## src/rtl/fetch_buffer_stage.sv

```systemverilog
// Instruction fetch front end: issues in-order fetch requests, absorbs the
// responses into a small first-word-fall-through queue and presents the head to decode.
module fetch_buffer_stage #(
    parameter int                    ADDR_WIDTH = 32,
    parameter int                    DATA_WIDTH = 32,
    parameter int                    DEPTH      = 4,
    parameter logic [ADDR_WIDTH-1:0] RESET_PC   = '0,
    parameter logic [DATA_WIDTH-1:0] NOP_INS    = 32'h00000013
) (
    input  logic                      clk,
    input  logic                      rst,
    input  logic                      PCSrc_E,
    input  logic [ADDR_WIDTH-1:0]     PCTarget_E,
    output logic                      imem_req_valid_o,
    input  logic                      imem_req_ready_i,
    output logic [ADDR_WIDTH-1:0]     imem_req_addr_o,
    input  logic                      imem_rsp_valid_i,
    input  logic [DATA_WIDTH-1:0]     imem_rsp_data_i,
    input  logic                      IF_ID_Write,
    output logic                      Valid_D,
    output logic [DATA_WIDTH-1:0]     Ins_D,
    output logic [ADDR_WIDTH-1:0]     PC_D,
    output logic [ADDR_WIDTH-1:0]     PC_4D,
    output logic [$clog2(DEPTH):0]    fill_level_o
);

    localparam int                    PW      = $clog2(DEPTH);
    localparam int                    CW      = PW + 1;
    localparam logic [CW:0]           DEPTH_L = (CW + 1)'(DEPTH);
    localparam logic [CW-1:0]         CNT_ONE = CW'(1);
    localparam logic [PW-1:0]         PTR_ONE = PW'(1);
    localparam logic [ADDR_WIDTH-1:0] PC_STEP = ADDR_WIDTH'(4);

    logic [ADDR_WIDTH-1:0] fetch_pc_reg, fetch_pc_next;
    logic [ADDR_WIDTH-1:0] rsp_pc_reg, rsp_pc_next;
    logic [CW-1:0]         outstanding_reg, outstanding_next;
    logic [CW-1:0]         drop_reg, drop_next;
    logic [CW-1:0]         count_reg, count_next;
    logic [PW-1:0]         rd_ptr_reg, rd_ptr_next;
    logic [PW-1:0]         wr_ptr_reg, wr_ptr_next;

    logic [DATA_WIDTH-1:0] ins_mem [DEPTH];
    logic [ADDR_WIDTH-1:0] pc_mem  [DEPTH];

    logic [CW:0] occ_sum;
    logic        req_valid;
    logic        req_fire;
    logic        drop_active;
    logic        rsp_keep;
    logic        head_valid;
    logic        pop;

    // Requests are throttled by queue slots already promised to in-flight fetches.
    assign occ_sum     = {1'b0, count_reg} + {1'b0, outstanding_reg};
    assign req_valid   = !rst && !PCSrc_E && (occ_sum < DEPTH_L);
    assign req_fire    = req_valid && imem_req_ready_i;
    assign drop_active = (drop_reg != '0);
    assign rsp_keep    = imem_rsp_valid_i && !drop_active && !PCSrc_E && !rst;
    assign head_valid  = !rst && (count_reg != '0);
    assign pop         = head_valid && IF_ID_Write && !PCSrc_E;

    always_comb begin
        outstanding_next = outstanding_reg;
        case ({req_fire, imem_rsp_valid_i})
            2'b10:   outstanding_next = outstanding_reg + CNT_ONE;
            2'b01:   outstanding_next = outstanding_reg - CNT_ONE;
            default: outstanding_next = outstanding_reg;
        endcase
    end

    // A redirect marks every fetch still in flight (beyond this cycle's response) as stale.
    always_comb begin
        drop_next = drop_reg;
        if (PCSrc_E) begin
            drop_next = outstanding_reg - CW'(imem_rsp_valid_i);
        end else if (imem_rsp_valid_i && drop_active) begin
            drop_next = drop_reg - CNT_ONE;
        end
    end

    always_comb begin
        count_next  = count_reg;
        rd_ptr_next = rd_ptr_reg;
        wr_ptr_next = wr_ptr_reg;
        if (PCSrc_E) begin
            count_next  = '0;
            rd_ptr_next = wr_ptr_reg;
        end else begin
            if (rsp_keep) begin
                wr_ptr_next = wr_ptr_reg + PTR_ONE;
            end
            if (pop) begin
                rd_ptr_next = rd_ptr_reg + PTR_ONE;
            end
            case ({rsp_keep, pop})
                2'b10:   count_next = count_reg + CNT_ONE;
                2'b01:   count_next = count_reg - CNT_ONE;
                default: count_next = count_reg;
            endcase
        end
    end

    always_comb begin
        fetch_pc_next = fetch_pc_reg;
        rsp_pc_next   = rsp_pc_reg;
        if (PCSrc_E) begin
            fetch_pc_next = PCTarget_E;
            rsp_pc_next   = PCTarget_E;
        end else begin
            if (req_fire) begin
                fetch_pc_next = fetch_pc_reg + PC_STEP;
            end
            if (rsp_keep) begin
                rsp_pc_next = rsp_pc_reg + PC_STEP;
            end
        end
    end

    always_ff @(posedge clk) begin
        if (rst) begin
            fetch_pc_reg    <= RESET_PC;
            rsp_pc_reg      <= RESET_PC;
            outstanding_reg <= '0;
            drop_reg        <= '0;
            count_reg       <= '0;
            rd_ptr_reg      <= '0;
            wr_ptr_reg      <= '0;
        end else begin
            fetch_pc_reg    <= fetch_pc_next;
            rsp_pc_reg      <= rsp_pc_next;
            outstanding_reg <= outstanding_next;
            drop_reg        <= drop_next;
            count_reg       <= count_next;
            rd_ptr_reg      <= rd_ptr_next;
            wr_ptr_reg      <= wr_ptr_next;
        end
    end

    // Queue slots carry no reset; occupancy alone decides what is visible.
    genvar gi;
    generate
        for (gi = 0; gi < DEPTH; gi++) begin : g_slot
            always_ff @(posedge clk) begin
                if (rsp_keep && (wr_ptr_reg == PW'(gi))) begin
                    ins_mem[gi] <= imem_rsp_data_i;
                    pc_mem[gi]  <= rsp_pc_reg;
                end
            end
        end
    endgenerate

    assign imem_req_valid_o = req_valid;
    assign imem_req_addr_o  = fetch_pc_reg;
    assign Valid_D          = head_valid;
    assign Ins_D            = head_valid ? ins_mem[rd_ptr_reg] : NOP_INS;
    assign PC_D             = head_valid ? pc_mem[rd_ptr_reg] : '0;
    assign PC_4D            = head_valid ? (pc_mem[rd_ptr_reg] + PC_STEP) : '0;
    assign fill_level_o     = rst ? '0 : count_reg;

endmodule

```

## config.mk

```make
export PLATFORM = asap7
export DESIGN_NAME = fetch_buffer_stage
export DESIGN_NICKNAME = d
export VERILOG_FILES = /design/src/rtl/fetch_buffer_stage.sv
export SDC_FILE = /design/constraint.sdc
export NUM_CORES = 1
export LEC_CHECK = 0
export BUFFER_PORTS_ARGS = -buffer_cell BUFx4_ASAP7_75t_R
export CAP_MARGIN = 10
export CORE_MARGIN = 1
export CORE_UTILIZATION = 54
export CORNER = BC
export DETAILED_ROUTE_END_ITERATION = 7
export HOLD_SLACK_MARGIN = 3.0
export PLACE_DENSITY = 0.87
export REMOVE_ABC_BUFFERS = 1
export SYNTH_ARGS = -nofsm -noshare
export SYNTH_HDL_FRONTEND = slang
export SYNTH_SLANG_ARGS = --single-unit
```

## constraint.sdc

```tcl
# times in ps, capacitances in fF
create_clock -name clk -period 312 [get_ports clk]
set_clock_uncertainty 10 [all_clocks]
set_input_delay 78 -clock clk [delete_from_list [all_inputs] [get_ports clk]]
set_output_delay 78 -clock clk [all_outputs]
set_load 2 [all_outputs]
```

# --- After elaboration in Yosys (flattened, before gate mapping) ---
# Memory sizes are Yosys's and may differ from the RTL's. A register that Yosys moved wholly into a read port is not among the register bits.
# Index checks and enable logic that the tools add are counted.
totals:
  out_inout_bits: 133
  ff_bits: 77
  ramBits: 256
  memories: 2
  elab_cells: 108
mem_list:
  columns: ["memory", "depth", "word_bits", "rd", "rd_ports_with_merged_regs", "write_ports", "line_no", "rtl"]
  rows:
  - ["ins_mem", 4, 32, 1, 1, 1, "42", "logic [DATA_WIDTH-1:0] ins_mem [DEPTH];"]
  - ["pc_mem", 4, 32, 1, 1, 1, "43", "logic [ADDR_WIDTH-1:0] pc_mem [DEPTH];"]
classes:
  n_reduce_logical: 34
  addsub: 12
  n_eq_ne: 7
  mux: 44
  magnitude_cmp: 1
  bitwise: 1
op_table:
  columns: ["operator", "n"]
  rows:
  - ["32-bit two-way mux", 13]
  - ["32-bit OR reduction", 6]
  - ["32-bit by 3-bit adder with 32-bit output (second input constant)", 3]
  - ["2-bit two-way mux", 12]
  - ["1-bit logical AND", 14]
  - ["1-bit two-way mux", 14]
  - ["3-bit case mux with 2 select lines", 2]
  - ["2-bit nonzero test", 6]
  - ["3-bit two-way mux", 3]
  - ["3-bit by 1-bit subtractor with 3-bit output (second input constant)", 3]
  - ["2-bit equality test (second input constant)", 4]
  - ["3-bit by 1-bit adder with 3-bit output (second input constant)", 2]
  - ["2-bit by 1-bit equality test with 1-bit output (second input constant)", 3]
  - ["3-bit nonzero test", 2]
  - ["2-bit by 1-bit adder with 2-bit output (second input constant)", 2]
  - ["3-bit by 3-bit adder with 4-bit output", 1]
  - ["4-bit by 3-bit < comparator with 1-bit output (second input constant)", 1]
  - ["1-bit logical NOT", 3]
  - ["3-bit by 1-bit subtractor with 3-bit output", 1]
  - ["2-bit logical NOT", 1]
  - ["2-bit AND reduction", 1]
  - ["2-bit OR reduction", 1]
  - ["1-bit NOT", 1]

# --- Depth between registers and ports, before layout ---
# Gate-level depths: netlist (run 1).
depth:
  word_depth: 12
  ltp_mapped: 11
  ltp_nobuf: 8

# --- Worst setup path after synthesis (run 1) ---
# No wires, ideal clock.
synth_timing:
  path_type: "flip-flop to output port"
  startpoint: "register (tool-made name)"
  endpoint: "output port PC_4D[27]"
  setup_slack_ps: -41.3
  path_stages_with_launch: 12
  arrival_ps: 265.3
  cell_sequence: "DFFHQNx1 > BUFx6f > NAND2x1 > OA211x2 > OA222x2 > BUFx6f > AND4x1 > BUFx6f > AND3x1 > BUFx6f > AND4x1 > OA211x2"
synth_rtl:
  columns: ["element", "line_no", "rtl"]
  rows:
  - ["end, declared", "23", "output logic [ADDR_WIDTH-1:0] PC_4D,"]

==> summary.txt, run 1 <==
Outcome
  – Result of the run: finished with violations
  – Violations in the final reports: negative setup slack

STA
  – Unrepaired setup endpoints after global routing: true
  – Final number of max-transition violations: 0
  – Final setup margin: -117 ps
  – Achievable clock frequency: 2330 MHz
  – Final Cycle Share: 138%
  – Least-Margin Pin Slew: 142 ps
  – Worst relative slew slack: a little under three fifths
  – Finish-stage setup viols: 96
  – Post-Route Hold Slack: 19.2 ps
  – Clock period minus worst slack: between 400 and 500 ps
  – Number of hold violations in the final report: 0

Yosys
  – Cell types occupying the most area after synthesis: DFFHQNx1 39%, AND2x2 7.8%, NAND2x1 7.0%, AO21x1 6.0%, OA211x2 5.7%
  – Synth cell types: 36
  – Largest area contributor in the netlist: DFFHQNx1
  – Synth Instances: 1995
  – Seq/Total Area, Yosys: 38.5%
  – Synth warn: 1
  – Synth top area share: 38.5%
  – Syn Area/Cell: between 0.1 and 0.15 µm²
  – Post-Syn Area: 252 µm²
  – Number of synthesized register bits: 333

Critical path
  – Crit path depth: 11
  – Largest stage delay on the critical path: 58 ps
  – Arrival time at the worst endpoint: 341 ps
  – Startpoint class of the critical path: flip-flop
  – Kind of cell adding the most delay to the critical path: simple AND/OR/NAND/NOR gates
  – Endpoint type of the worst setup path: primary output
  – Worst path required time: 224 ps
  – Slowest stage cell on the critical path: DFFHQNx3
  – Buffers and inverters on the worst path: 4
  – Cell Chain, Critical Path: BUFx6f > BUFx3 > AND2x2 > AO211x2 > AOI22x1 > AND4x1 > AND3x4 > BUFx4f > AND3x1 > OA21x2 > BUFx4
  – Type of the worst setup path: reg2out
  – Critical path fanouts, max: 8
  – Worst Reg2Reg Path Length in Cells: 7

Floorplan
  – Die area: 557 µm²
  – Chip Width: about 24 µm
  – Core ar.: 460 µm²
  – Std-Cell Rows: 79
  – I/O Pins: 203
  – Starting density of the core: 54.8%
  – Die height: about 24 µm

Clock tree
  – Number of buffers inserted during clock tree synthesis: 18
  – Number of clock sinks: 333
  – CTS Buffer Depth: 3
  – H-tree Lvls: 1
  – CTS Hold Bufs: 0
  – CTS clk-pin slew, worst paths: 16 ps
  – Worst-skew pair later-pin latency: 67 ps
  – CTS Root Buffer Type: BUFx8
  – Clock tree from TritonCTS: built

GRT
  – Overflow left after global routing: 0
  – Number of global-route vias before repair: 17289
  – First-pass GRT wire length: 9010 µm
  – Overall fraction of global-route tracks in use: approximately 12%
  – Pin count of the biggest net entering global routing: between 50 and 60

Route
  – Post-route DRC: 0
  – Detail-routed net length per standard cell: ~2.4 µm
  – Detailed-router iteration count before antenna repair: 4
  – Number of DRC markers in iteration 0: 443
  – Number of vias per cell: 7.78
  – Final WL: 5890 µm
  – M4 wire len: 714 µm
  – M2 routed wirelength after detailed routing: 2110 µm
  – Via total after detailed routing: about 19000
  – Total M3 wirelength after detailed routing: 2940 µm
  – Number of nets with antenna violations after routing: 0

Placed design
  – GPL Wtd Cong: 0.579
  – Total placed cells including tap cells: 2369
  – Placed cell area: 282 µm²
  – Setup slack at placement: -54.3 ps
  – HPWL reported at the end of detailed placement: between 4000 and 5000 µm
  – Number of port buffers: 202

Power and ir drop
  – Clock power share: approximately a quarter
  – Internal power consumption: between 3 and 4 mW
  – Sw Ratio: ~28%
  – Worst IR Drop VDD: between 10000 and 15000 µV
  – Sequential fraction of design power: 48.0%
  – Sw Pwr: 1.34 mW
  – PwrDens: 15600 mW/mm²
  – Proportion of power drawn by combinational gates: 28.0%
  – Overall power consumption: 4.72 mW
  – Static Leakage: 236 nW

Hold path
  – Hold path cells: 2
  – Worst Hold Class: in2reg

Flow run
  – Maximum capacitance violations: 0

Final layout
  – Registers with the highest flip-flop counts: ins_mem: 128 flops, pc_mem: 128 flops
  – Post-layout net count: 2349
  – Layout Cell Area excl Fill: 303 µm²
  – ANT cells: 0
  – Proportion of layout cells with a drive suffix above 1: 46.4%
  – Fillers: 2039
  – Final instance count without filler cells: between 2000 and 2500
  – Area growth syn-to-layout: 20.2%
logic make-up after synthesis:
kind of cell	Yosys count	synth area share, %
compound gates	595	25.9
xor+xnor	42	2.67
buf+inv	315	7.56
flops	333	38.5
simple gates	710	25.3
final timing paths:
kind / startpoint / endpoint / slack [ps]
setup / recovery: flip-flop / PC_4D[29] / -117
setup reg to reg: imem_req_addr_o[6] / imem_req_addr_o[31] / 31
hold / removal: imem_rsp_data_i[1] / ins_mem[1][1] / 19
hold reg to reg: pc_mem[2][30] / pc_mem[2][30] / 26
cells in the mapped netlist:
master and count:
AND2x2 225, AND3x1 27, AND4x1 12, AND5x1 1, AND5x2 1, AO211x2 16
AO21x1 174, AO221x1 3, AO22x1 2, AO32x1 10, AOI211x1 6, AOI21x1 101
AOI22x1 5, BUFx2 149, BUFx3 7, BUFx4f 1, BUFx6f 5, DFFHQNx1 333
INVx1 152, INVx4 1, NAND2x1 201, NAND3x1 3, NOR2x1 119, NOR3x1 4
OA211x2 124, OA21x2 127, OA222x2 3, OA22x2 1, OAI21x1 20, OAI22x1 3
OR2x2 39, OR3x1 39, OR4x1 28, OR5x1 11, XNOR2x2 34, XOR2x2 8
repair_timing:
action | CTS | global route
setup endpoints to repair | 97 | 97
pin swaps | 29 | 19
gates resized for setup | 192 | 41
setup buffers | 20 | 14
cloned | 17 | 3
worst register-to-register path: cells and delay by family, from the launching register on:
family          cells  stage delay [ps]
simple gates        5              179
flops               1               46
xor+xnor            1               20
compound gates      1               17
per-layer routing:
metal	GRT usage, %	up-vias	share of wire, %
M5	1.62	0	2.2
M3	25.9	1369	50
M7	0	-	0
M2	28.6	10304	36
M6	0	0	0
M1	-	7223	-
M4	2.97	140	12
power by group through the flow:
stage               Combinational, mW  Sequential [mW]  Clock [mW]
floorplan                       0.905             2.30           0
global placement                 1.20             2.31           0
detailed placement               1.22             2.31           0
CTS                              1.28             2.26        1.13
global route                     1.37             2.28        1.18
finish                           1.32             2.27        1.13
final cells by class:
type                    instances  area, µm²  area share [%]
inverters                     153       6.84            2.26
repair inverters                1     0.0437          0.0144
clock buffers                  25       6.14            2.03
flip-flops and latches        333       97.1            32.1
repair buffers                425       49.1            16.2
clock inverters                 5      0.744           0.245
well taps                     158       4.61            1.52
multi-input cells            1347        138            45.6
layout by cell type (no fill, tap or decap), types with 4 or more instances in the layout:
master / synthesis / routed
OR5x1: 11 / 11
NAND2x2: 0 / 7
BUFx4: 0 / 155
AND2x2: 225 / 206
XNOR2x2: 34 / 34
BUFx6f: 5 / 77
AOI21x1: 101 / 101
AND4x1: 12 / 10
BUFx4f: 1 / 22
AND3x1: 27 / 20
OAI21x1: 20 / 20
AO32x1: 10 / 10
OR2x2: 39 / 38
AO211x2: 16 / 16
AOI211x1: 6 / 6
BUFx16f: 0 / 17
OA211x2: 124 / 124
AND2x4: 0 / 19
AO21x2: 0 / 4
DFFHQNx1: 333 / 331
NAND2x1: 201 / 194
NOR2x1: 119 / 117
OR4x1: 28 / 28
AO21x1: 174 / 170
BUFx3: 7 / 147
AOI22x1: 5 / 5
BUFx12f: 0 / 23
INVx1: 152 / 151
AND3x2: 0 / 4
OA21x2: 127 / 127
OR3x1: 39 / 38
XOR2x2: 8 / 8
BUFx2: 149 / 5
per-stage QoR:
step,utilization [%],setup TNS (ps)
floorplan,-,-68662
global placement,61.5,-870
detailed placement,61.5,-966
CTS,65.3,-5764
global route,65.9,-6910
finish,65.9,-6155
Note: power is estimated with default switching activity, not from simulation.
==> run 2: changes to the inputs <==
--- a/config.mk
+++ b/config.mk
@@ -11,6 +11,7 @@
 export CORE_UTILIZATION = 54
 export CORNER = BC
 export DETAILED_ROUTE_END_ITERATION = 7
+export GPL_TIMING_DRIVEN = 0
 export HOLD_SLACK_MARGIN = 3.0
 export PLACE_DENSITY = 0.87
 export REMOVE_ABC_BUFFERS = 1
==> summary.txt, run 2 (synthesis gave the netlist of run 1 again) <==
Final layout
  – Area growth syn-to-layout: 19.5% (was 20.2%)
  – Post-layout net count: 2245 (was 2349)
  – Fillers: 2009 (was 2039)
  – Final instance count without filler cells: 2345 (was 2447)
  – ANT cells: 0 (unchanged)
  – Share of the core filled with cells in the final layout: 65.5% (was 65.9%)
  – Most common cell after layout, fill and taps aside: DFFHQNx1 (unchanged)
  – Registers with the highest flip-flop counts: ins_mem: 128 flops, pc_mem: 128 flops (unchanged)
  – Commonest cells after routing, fill and taps aside: 330 x DFFHQNx1, 210 x AND2x2, 189 x NAND2x1 (was 331 x DFFHQNx1, 206 x AND2x2, 194 x NAND2x1)
  – Proportion of layout cells with a drive suffix above 1: 45.1% (was 46.4%)

Hold path
  – Hold path cells: 2 (unchanged)
  – Worst Hold Class: in2reg (unchanged)
  – End point of the worst hold path: outstanding_reg[2] (was ins_mem[1][1])
  – Worst Hold Launch: rst (was imem_rsp_data_i[1])

Outcome
  – Violations in the final reports: negative setup slack (unchanged)
  – Result of the run: finished with violations (unchanged)

STA
  – Final setup margin: -142 ps (was -117 ps)
  – Achievable clock frequency: 2200 MHz (was 2330 MHz)
  – Least-Margin Pin Slew: 156 ps (was 142 ps)
  – Post-Route Hold Slack: 13.8 ps (was 19.2 ps)
  – Unrepaired setup endpoints after global routing: true (unchanged)
  – Finish-stage setup viols: 145 (was 96)
  – Clock period minus worst slack: 454 ps (was 429 ps)
  – Worst relative slew slack: 51.2% (was 55.7%)
  – Final number of max-transition violations: 0 (unchanged)
  – Number of hold violations in the final report: 0 (unchanged)
  – Final Cycle Share: 145% (was 138%)

Critical path
  – Worst path required time: 224 ps (about the same)
  – Startpoint class of the critical path: flip-flop (unchanged)
  – Register-to-register path setup slack: 17 ps (was 31 ps)
  – Worst Reg2Reg Path Length in Cells: 7 (unchanged)
  – Critical path fanouts, max: 9 (was 8)
  – Launch instance of the worst register-to-register path: imem_req_addr_o[2] (was imem_req_addr_o[6])
  – Type of the worst setup path: reg2out (unchanged)
  – Endpoint type of the worst setup path: primary output (unchanged)
  – Arrival time at the worst endpoint: 366 ps (was 341 ps)
  – R2R Path End: imem_req_addr_o[31] (unchanged)

Placed design
  – HPWL reported at the end of detailed placement: 3700 µm (was 4090 µm)
  – Total placed cells including tap cells: 2216 (was 2369)
  – Number of port buffers: 202 (unchanged)
  – GPL Wtd Cong: 0.557 (was 0.579)

Route
  – Post-route DRC: 0 (unchanged)
  – Number of nets with antenna violations after routing: 0 (unchanged)
  – Via total after detailed routing: 18562 (was 19036)
  – Detail-routed net length per standard cell: 2.56 µm (was 2.41 µm)
  – Detailed-router iteration count before antenna repair: 4 (unchanged)
  – Final WL: 6000 µm (was 5890 µm)
  – Number of DRC markers in iteration 0: 459 (was 443)
  – Number of vias per cell: 7.92 (was 7.78)

GRT
  – First-pass GRT wire length: 8950 µm (was 9010 µm)
  – Number of global-route vias before repair: 17022 (was 17289)
  – Overflow left after global routing: 0 (unchanged)
  – Pin count of the biggest net entering global routing: 72 (was 52)
  – Overall fraction of global-route tracks in use: 12.3% (was 12.2%)

Floorplan
  – Starting density of the core: 54.8% (unchanged)
  – Core ar.: 460 µm² (unchanged)
  – Std-Cell Rows: 79 (unchanged)
  – Die height: 23.6 µm (unchanged)
  – I/O Pins: 203 (unchanged)
  – Die area: 557 µm² (unchanged)
  – Chip Width: 23.6 µm (unchanged)

Clock tree
  – CTS Buffer Depth: 3 (unchanged)
  – Number of clock sinks: 333 (unchanged)
  – Number of buffers inserted during clock tree synthesis: 18 (unchanged)
  – CTS Hold Bufs: 0 (unchanged)
  – H-tree Lvls: 1 (unchanged)
  – CTS Root Buffer Type: BUFx8 (unchanged)
  – CTS clk-pin slew, worst paths: 16 ps (about the same)
  – Worst-skew pair later-pin latency: 70 ps (was 67 ps)
  – Clock tree from TritonCTS: built (unchanged)

Power and ir drop
  – Overall power consumption: 4.73 mW (was 4.72 mW)
  – PwrDens: 15700 mW/mm² (was 15600 mW/mm²)
  – Static Leakage: 237 nW (was 236 nW)
  – Worst IR Drop VDD: 10000 µV (was 10600 µV)

Flow run
  – Maximum capacitance violations: 0 (unchanged)
==> run 2: worst max-delay path by stage <==
| stage | start | slack [ps] | to | cells after the start |
|---|---|---|---|---|
| 2_1_floorplan | flip-flop | -630 | PC_4D[27] | 7 |
| 4_1_cts | flip-flop | -141 | PC_4D[18] | 11 |
| 6_report | flip-flop | -142 | PC_4D[18] | 11 |
| 3_5_place_dp | flip-flop | -240 | PC_4D[27] | 10 |
| 3_3_place_gp | flip-flop | -805 | PC_4D[27] | 8 |
| 5_1_grt | flip-flop | -151 | PC_4D[27] | 11 |
==> run 2: final cells by class <==
cell class	instances	area, µm²	share of cell area [%]
timing repair buffer	319	43.8	14.6
clock inverter	5	0.642	0.213
multi-input combinational	1347	140	46.4
tap	158	4.61	1.53
inverter	153	7.28	2.42
timing repair inverter	3	0.379	0.126
sequential	333	97.2	32.3
clock buffer	27	7.54	2.50
==> run 2: routing by layer <==
layer	track usage [%]	vias to the layer above	routed length, µm
M7	0	-	2
M2	28.0	10051	2110
M3	26.4	1327	2990
M4	2.62	163	691
M1	-	7017	-
M6	0	2	0
M5	2.39	2	203
==> run 2: power by group <==
| group | internal [mW] | total, mW | leakage [nW] | switching [mW] |
|---|---|---|---|---|
| registers | 2.04 | 2.27 | 51.0 | 0.236 |
| logic | 0.694 | 1.18 | 179 | 0.483 |
| clock network | 0.691 | 1.28 | 7.81 | 0.584 |
| total | 3.42 | 4.73 | 237 | 1.30 |
==> run 2: repair_timing <==
item	in CTS	in global routing
setup buffers	43	26
pin swaps	29	28
endpoints found under the setup margin	322	214
hold endpoints to repair	0	0
gates resized for setup	193	106
cloned	22	9
==> run 2: stage by stage <==
| stage | setup WS (ps) | area [µm²] | TNS [ps] |
|---|---|---|---|
| floorplan | -630 | 240 | -68662 |
| global placement | -805 | 265 | -130532 |
| detailed placement | -240 | 272 | -41322 |
| CTS | -141 | 293 | -6503 |
| global route | -151 | 301 | -8107 |
| finish | -142 | 301 | -7184 |
==> run 2: worst max-delay path, cell delays in order, from the launching register on <==
cell	delay, ps
DFFHQNx3	53
BUFx16f	20
BUFx12f	13
BUFx16f	17
NAND2x2	7
OA211x2	21
OA222x2	30
AND4x2	33
AND2x2	31
XOR2x2	33
AND2x2	15
BUFx4	18
